==> src/rtl/wave_capture_pkg.sv <==
// Shared types and constants for the waveform capture block.
// State encoding doubles as the capture_state debug output.
package wave_capture_pkg;

   typedef enum logic [1:0] {
      IDLE    = 2'd0,
      ARMED   = 2'd1,
      CAPTURE = 2'd2,
      FULL    = 2'd3
   } cap_state_e;

   localparam logic [7:0] OFFSET_XOR = 8'h80;
   localparam int         SAMPLE_MSB = 15;
   localparam int         BYTE_W     = 8;

   function automatic logic [BYTE_W-1:0] to_offset(
      input logic [SAMPLE_MSB:0] s
   );
      return s[SAMPLE_MSB -: BYTE_W] ^ OFFSET_XOR;
   endfunction

   function automatic logic rising_zc(
      input logic [SAMPLE_MSB:0] prev,
      input logic [SAMPLE_MSB:0] cur
   );
      return ($signed(prev) < 0) && ($signed(cur) >= 0);
   endfunction

endpackage

==> src/rtl/wave_capture_ram.sv <==
// Ping-pong trace store: address MSB selects the bank.
// One synchronous write port, one registered read port.
module wave_capture_ram
   import wave_capture_pkg::*;
#(
   parameter int ADDR_WIDTH = 8
) (
   input  logic                clk_i,
   input  logic                rst_ni,
   input  logic                we_i,
   input  logic [ADDR_WIDTH:0] waddr_i,
   input  logic [BYTE_W-1:0]   wdata_i,
   input  logic [ADDR_WIDTH:0] raddr_i,
   output logic [BYTE_W-1:0]   rdata_o
);

   localparam int DEPTH = 1 << (ADDR_WIDTH + 1);

   logic [BYTE_W-1:0] mem_q [0:DEPTH-1];
   logic [BYTE_W-1:0] rdata_q;

   always_ff @(posedge clk_i) begin
      if (we_i) begin
         mem_q[waddr_i] <= wdata_i;
      end
   end

   // Only the output register is reset; the array itself is not.
   always_ff @(posedge clk_i or negedge rst_ni) begin
      if (!rst_ni) begin
         rdata_q <= '0;
      end else begin
         rdata_q <= mem_q[raddr_i];
      end
   end

   assign rdata_o = rdata_q;

endmodule

==> src/rtl/wave_capture.sv <==
// Rising zero-crossing triggered trace capture into a ping-pong RAM.
// The display reads one bank while the other fills; swap on frame sync.
module wave_capture
   import wave_capture_pkg::*;
#(
   parameter int ADDR_WIDTH = 8
) (
   input  logic                  clk,
   input  logic                  reset,
   input  logic                  new_sample,
   input  logic [15:0]           sample_in,
   input  logic                  enable,
   input  logic                  frame_sync,
   input  logic [ADDR_WIDTH-1:0] read_addr,
   output logic [7:0]            read_data,
   output logic                  new_wave,
   output logic [1:0]            capture_state
);

   cap_state_e            state_q;
   logic [15:0]           prev_q;
   logic [ADDR_WIDTH-1:0] wr_addr_q;
   logic [ADDR_WIDTH-1:0] timeout_q;
   logic                  read_bank_q;
   logic                  new_wave_q;

   logic                  zc;
   logic                  tmo;
   logic                  trig;
   logic                  we;
   logic [ADDR_WIDTH-1:0] waddr;

   assign zc   = rising_zc(prev_q, sample_in);
   assign tmo  = &timeout_q;
   assign trig = new_sample & (zc | tmo);

   // The triggering sample itself is the first byte of the trace.
   always_comb begin
      we    = 1'b0;
      waddr = wr_addr_q;
      if (enable) begin
         unique case (state_q)
            ARMED: begin
               we    = trig;
               waddr = '0;
            end
            CAPTURE: we = new_sample;
            default: we = 1'b0;
         endcase
      end
   end

   always_ff @(posedge clk or negedge reset) begin
      if (!reset) begin
         state_q     <= IDLE;
         prev_q      <= '0;
         wr_addr_q   <= '0;
         timeout_q   <= '0;
         read_bank_q <= 1'b0;
         new_wave_q  <= 1'b0;
      end else begin
         new_wave_q <= 1'b0;
         if (new_sample) begin
            prev_q <= sample_in;
         end
         if (!enable) begin
            state_q <= IDLE;
         end else begin
            unique case (state_q)
               IDLE: begin
                  state_q   <= ARMED;
                  timeout_q <= '0;
               end
               ARMED: begin
                  if (new_sample) begin
                     timeout_q <= timeout_q + ADDR_WIDTH'(1);
                  end
                  if (trig) begin
                     wr_addr_q <= ADDR_WIDTH'(1);
                     state_q   <= CAPTURE;
                  end
               end
               CAPTURE: begin
                  if (new_sample) begin
                     wr_addr_q <= wr_addr_q + ADDR_WIDTH'(1);
                     if (&wr_addr_q) begin
                        state_q <= FULL;
                     end
                  end
               end
               FULL: begin
                  if (frame_sync) begin
                     read_bank_q <= ~read_bank_q;
                     new_wave_q  <= 1'b1;
                     timeout_q   <= '0;
                     state_q     <= ARMED;
                  end
               end
               default: state_q <= IDLE;
            endcase
         end
      end
   end

   wave_capture_ram #(
      .ADDR_WIDTH(ADDR_WIDTH)
   ) u_ram (
      .clk_i  (clk),
      .rst_ni (reset),
      .we_i   (we),
      .waddr_i({~read_bank_q, waddr}),
      .wdata_i(to_offset(sample_in)),
      .raddr_i({read_bank_q, read_addr}),
      .rdata_o(read_data)
   );

   assign new_wave      = new_wave_q;
   assign capture_state = state_q;

endmodule

==> config.mk <==
export PLATFORM = asap7
export DESIGN_NAME = wave_capture
export DESIGN_NICKNAME = d
export VERILOG_FILES = /design/src/rtl/wave_capture_pkg.sv /design/src/rtl/wave_capture_ram.sv /design/src/rtl/wave_capture.sv
export SDC_FILE = /design/constraint.sdc
export NUM_CORES = 2
export LEC_CHECK = 0
export BUFFER_PORTS_ARGS = -buffer_cell BUFx2_ASAP7_75t_R
export CAP_MARGIN = 30
export CORE_MARGIN = 1
export CORE_UTILIZATION = 50
export CORNER = TC
export CTS_CLUSTER_SIZE = 8
export DETAILED_ROUTE_END_ITERATION = 10
export PLACE_DENSITY_LB_ADDON = 0.2
export SKIP_CTS_REPAIR_TIMING = 1
export SYNTH_ARGS = -nofsm -noshare
export SYNTH_HDL_FRONTEND = slang
export SYNTH_HIERARCHICAL = 1
export SYNTH_MINIMUM_KEEP_SIZE = 0
export SYNTH_SLANG_ARGS = --single-unit
==> constraint.sdc <==
# times in ps, capacitances in fF
create_clock -name clk -period 1290 [get_ports clk]
set_input_delay 193.5 -clock clk [delete_from_list [all_inputs] [get_ports clk]]
set_output_delay 193.5 -clock clk [all_outputs]
set_load 1 [all_outputs]
# After elaboration in Yosys (flattened, before gate mapping)
# Memory sizes are Yosys's and may differ from the RTL's. A register that Yosys moved wholly into a read port is not among the register bits.
# Index checks and enable logic that the tools add are counted.
[totals]
ff_bits = 36
latch_bits = 0
ram_bits = 4096
mem_bits_ro = 0
in_bits = 29
elab_cells = 58
mem_count = 1
[op_classes]
n_addsub = 2
mul = 0
n_div = 0
order_cmp = 2
n_eq_ne = 11
shifts = 0
muxes = 21
bitwise_logic = 4
reduce_logical = 11
[mem_list]
columns = ["name", "depth", "width", "rd", "rd_ports_with_merged_regs", "write_ports", "line_no", "rtl"]
rows = [
  ["u_ram.mem_q", 512, 8, 1, 1, 1, "wave_capture_ram.sv:19", "logic [BYTE_W-1:0] mem_q [0:DEPTH-1];"],
]
[ops]
columns = ["cell", "count"]
rows = [
  ["2-to-1 mux 8 bit", 6],
  ["one-hot mux 8 bit (3 select lines)", 1],
  ["adder 8 x 1 -> 8 bit (second input constant)", 2],
  [">= comparator 16 x 1 -> 1 bit (second input constant)", 1],
  ["less-than comparator 16 x 1 -> 1 bit (second input constant)", 1],
  ["one-hot mux 8 bit (2 select lines)", 1],
  ["AND reduction 8 bit", 2],
  ["!= test 3 bit (second input constant)", 4],
  ["AND reduction 4 bit", 3],
  ["2-to-1 mux 2 bit", 5],
  ["!= test 2 bit (second input constant)", 4],
  ["one-hot mux 2 bit (4 select lines)", 1],
  ["2-to-1 mux 1 bit", 6],
  ["equality test 2 bit (second input constant)", 2],
  ["AND reduction 3 bit", 1],
  ["nonzero test 3 bit", 1],
  ["equality test 2 x 1 -> 1 bit (second input constant)", 1],
  ["logical NOT 2 bit", 1],
  ["NOT 1 bit", 2],
  ["one-hot mux 1 bit (2 select lines)", 1],
  ["nonzero test 2 bit", 1],
  ["bitwise AND 1 bit", 1],
  ["logical AND 1 bit", 1],
  ["logical NOT 1 bit", 1],
  ["OR 1 bit", 1],
]

# Longest topological paths before layout
[depth]
depth_word = 8
mapped_depth = 15
ltp_nobuf = 9

# Hierarchy
# The synthesis kept the hierarchy.
[modules_own_cells]
columns = ["mod", "instances", "cells_per_inst", "area_each_um2", "seq_area_each_um2"]
rows = [
  ["wave_capture_ram", 1, 21275, 2749.992, 1197.426],
  ["wave_capture", 1, 129, 18.225, 7.961],
]

# Worst setup path before layout
# Ideal clock, no wire load.
[synth_path]
path_type = "input-to-reg"
start = "input enable"
end = "memory u_ram.mem_q[433][5]"
t_arrival_ps = 551.4
required_time_ps = 1269.9
slack_ps = 718.5
cell_stages = 13
n_path_buf = 5
path_cell_list = "AND3x1 -> BUFx2 -> NOR2x1 -> BUFx2 -> NAND2x1 -> INVx1 -> BUFx2 -> NAND2x1 -> BUFx2 -> NOR2x1 -> BUFx2 -> NOR2x1 -> AO21x1"
[synth_lines]
columns = ["element", "line_no", "rtl"]
rows = [
  ["from (decl)", "wave_capture.sv:12", "input logic enable,"],
  ["2-to-1 mux 8 bit", "wave_capture.sv:41", "if (enable) begin"],
  ["named net waddr[4]", "wave_capture.sv:31", "logic [ADDR_WIDTH-1:0] waddr;"],
  ["to (decl)", "wave_capture_ram.sv:19", ""],
]
# The timed path passes the listed nets, and every way through them passes these cells.

==> out/metrics.csv <==
stage,metric,value,unit
status,status,"finished, violations left",
status,violations,max-slew violations,
setup_path,worstSetupEndpointType,flip-flop,
cells_and_area,mostFrequentLayoutCell,AO21x1,
cts,cts_sinks,4125,
floorplanning,ios,40,
cells_and_area,nFillCells,26420,
route,ant_nets,0,
route,wirelength,70640,um
cells_and_area,antennaDiodeCount,0,
route,post-route-drc-count,0,
cells_and_area,layout-drive-gt1-share,19.71,%
cts,cts_tree,built,
cells_and_area,mostFrequentLayoutCells,"AO21x1 (4469), DFFHQNx1 (4096), NOR2x1 (4061)",
cts,h-tree-depth,6,
synthesis,ys_types,45,
cells_and_area,seqCellArea,1205,um^2
route,wl_m3,33220,um
sta,tns,0,ps
placement,dpl.cell_count,20550,
sta,max_slew_margin,-34.68,%
power_and_ir_drop,irDropWorstVdd,0.001930,V
flow_run,cap_violations,0,
power_and_ir_drop,p_total,11.30,mW
floorplanning,die_w,76.41,um
synthesis,async_flop_share,0.7030,%
sta,skew,20.00,ps
synthesis,ys.warnings.count,33,
placement,routabilityCongestion,0.5856,
floorplanning,die_h,76.41,um
sta,fin_ws,490.8,ps
placement,placed_cell_area,2678,um^2
cells_and_area,fin_cells,21210,
route,drt_iter0_markers,4039,
placement,dpl.hpwl,40920,um
synthesis,synth_top_area_share,43.15,%
cts,clk_latency,152,ps
sta,worst_pin_slew,431.0,ps
route,m2Wirelength,27410,um
sta,hold_violations,0,
global_routing,gr-usage-all-layers,13.83,%
cells_and_area,areaGrowthSynthToFinish,6.925,%
placement,pre_cts_ws,449.1,ps
synthesis,synthTopCellsByArea,"DFFHQNx1 (43%), AO21x1 (14%), NOR2x1 (13%)",
cells_and_area,fin_nets,20340,
cells_and_area,final_cell_area,2960,um^2
sta,hold_slack,65.27,ps
sta,layout_worst_path_cycle_share,61.96,%
sta,fin_crit,799.2,ps
sta,drv_slew,177,
route,drt-wirelength-per-cell,3.331,um
cts,clock_tree.root_cell,BUFx16f,
setup_path,arrival,918,ps
route,vias,188200,
route,dr_wl_m4,8645,um
cts,clk_pin_slew_worst_paths,11,ps
sta,setup_viol,0,
floorplanning,start_util,50.14,%
route,viasPerCell,8.875,
cts,clk_path_buf_depth,4,
setup_path,crit_fanout,126,
synthesis,synthCells,21400,
setup_path,path_class,in -> reg,
sta,rsz0062_at_grt,no,
global_routing,grt_max_degree,136,
global_routing,grt_pass1_vias,158000,
floorplanning,core_area,5521,um^2
sta,max_freq,1251,MHz
floorplanning,core.rowCount,275,
synthesis,syn_area_per_cell,0.1293,um^2
floorplanning,die-area,5838,um^2
global_routing,grt_pass1_wl,100300,um
cts,cts_made_buffers,585,
synthesis,synth_area,2768,um^2
synthesis,synthFlopType,DFFHQNx1,
synthesis,synth-seq-cells,4125,
global_routing,gr-total-overflow,0,
power_and_ir_drop,powerDensity,3816,nW/um^2
cells_and_area,multi_input_area,1376,um^2
setup_path,worstSetupStartpointType,input port,
route,drt_first_pass_iters,5,
power_and_ir_drop,p_leak,2849,nW
synthesis,synth_top_cell_by_area,DFFHQNx1,
cells_and_area,fin_util,53.61,%
setup_path,cp_data_required_time,1409,ps
placement,portBuffers,31,
synthesis,seq_area_frac_synth,43.54,%
hold_path,min_path_type,reg -> reg,
## layout make-up
type / instances / area share (%)
inverters: 849 / 1.267
tie cells: 29 / 0.04285
repair buffers: 309 / 1.221
flip-flops and latches: 4125 / 40.72
clock buffers: 602 / 8.786
multi-input cells: 14420 / 46.48
clock inverters: 51 / 0.6610
well taps: 827 / 0.8147
## critical path, stage by stage
cell	delay, ps
BUFx8	32
BUFx10	62
BUFx10	87
BUFx3	85
OR2x2	49
OA211x2	36
AOI211x1	22
OA221x2	32
AO21x1	33
AOI221x1	34
AOI22x1	23
AND3x1	30
## path summary, 6_finish.rpt
kind / slack, ps / startpoint / end / depth (start not counted)
max in group asynchronous: 1168 / reset / u_ram/rdata_o[3]$_DFF_PN0_ / 1
worst min-delay path: 65 / u_ram/mem_q[3][4]$_DFFE_PP_ / u_ram/mem_q[3][4]$_DFFE_PP_ / 2
min in group asynchronous: 66 / reset / prev_q[15]$_DFFE_PN0P_ / 1
worst max register to register: 503 / capture_state[0]$_DFFE_PN0P_ / u_ram/mem_q[409][3]$_DFFE_PP_ / 9
worst max-delay path: 491 / read_addr[0] / u_ram/rdata_o[4]$_DFF_PN0_ / 12
worst min register to register: 65 / u_ram/mem_q[3][4]$_DFFE_PP_ / u_ram/mem_q[3][4]$_DFFE_PP_ / 2
## state kept, by name (all words and copies together) (netlist names)
signal / cells
u_ram/mem_q: 4096
wr_addr_q: 8
read_bank_q: 1
prev_q: 1
new_wave: 1
capture_state: 2
timeout_q: 8
u_ram/rdata_o: 8
## layer usage
layer  track usage, %  share of wire [%]
M7                  0                  0
M6                  0             0.0042
M5              1.876                1.9
M4              4.341                 12
M3              27.52                 47
M2              33.84                 39
## power by group
part | switching (mW) | total (mW) | internal [mW] | leakage, nW
Sequential | 0.0702 | 4.04 | 3.97 | 872
Clock | 1.81 | 6.44 | 4.64 | 444
Combinational | 0.488 | 0.807 | 0.318 | 1530
Total | 2.37 | 11.3 | 8.93 | 2850
## synthesized netlist by cell type (2+ instances only)
| master | number |
|---|---|
| AO21x1 | 4469 |
| DFFHQNx1 | 4096 |
| NOR2x1 | 4061 |
| BUFx2 | 1886 |
| NAND2x1 | 1505 |
| OA211x2 | 1191 |
| INVx1 | 846 |
| AND2x2 | 655 |
| OR2x2 | 640 |
| AOI211x1 | 345 |
| OAI21x1 | 317 |
| OA21x2 | 242 |
| AND3x1 | 214 |
| OR4x1 | 195 |
| OA33x2 | 126 |
| AO221x1 | 118 |
| AO33x2 | 113 |
| BUFx3 | 110 |
| OR3x1 | 57 |
| OA221x2 | 56 |
| AO32x1 | 52 |
| DFFASRHQNx1 | 29 |
| AND4x1 | 10 |
| AO22x1 | 9 |
| BUFx4f | 9 |
| AO211x2 | 8 |
| AOI21x1 | 7 |
| AO222x2 | 5 |
| BUFx6f | 5 |
| AOI221x1 | 3 |
| BUFx12f | 3 |
| INVx2 | 3 |
| AOI22x1 | 2 |
| NAND3x1 | 2 |
| OA31x2 | 2 |
| OR5x1 | 2 |
| TIEHIx1 | 2 |
| XOR2x2 | 2 |
## logic make-up (layout without fill, tap and decap cells)
family          after synthesis  in the layout  share of synthesized area, %
xor+xnor                      3              3                       0.01738
compound gates             7067           7067                         26.35
simple gates               7345           7345                         23.33
other cells                   2             29                      0.003160
flops                      4125           4125                         43.54
buf+inv                    2862           1811                         6.750
Note: power is estimated with default switching activity, not from simulation.
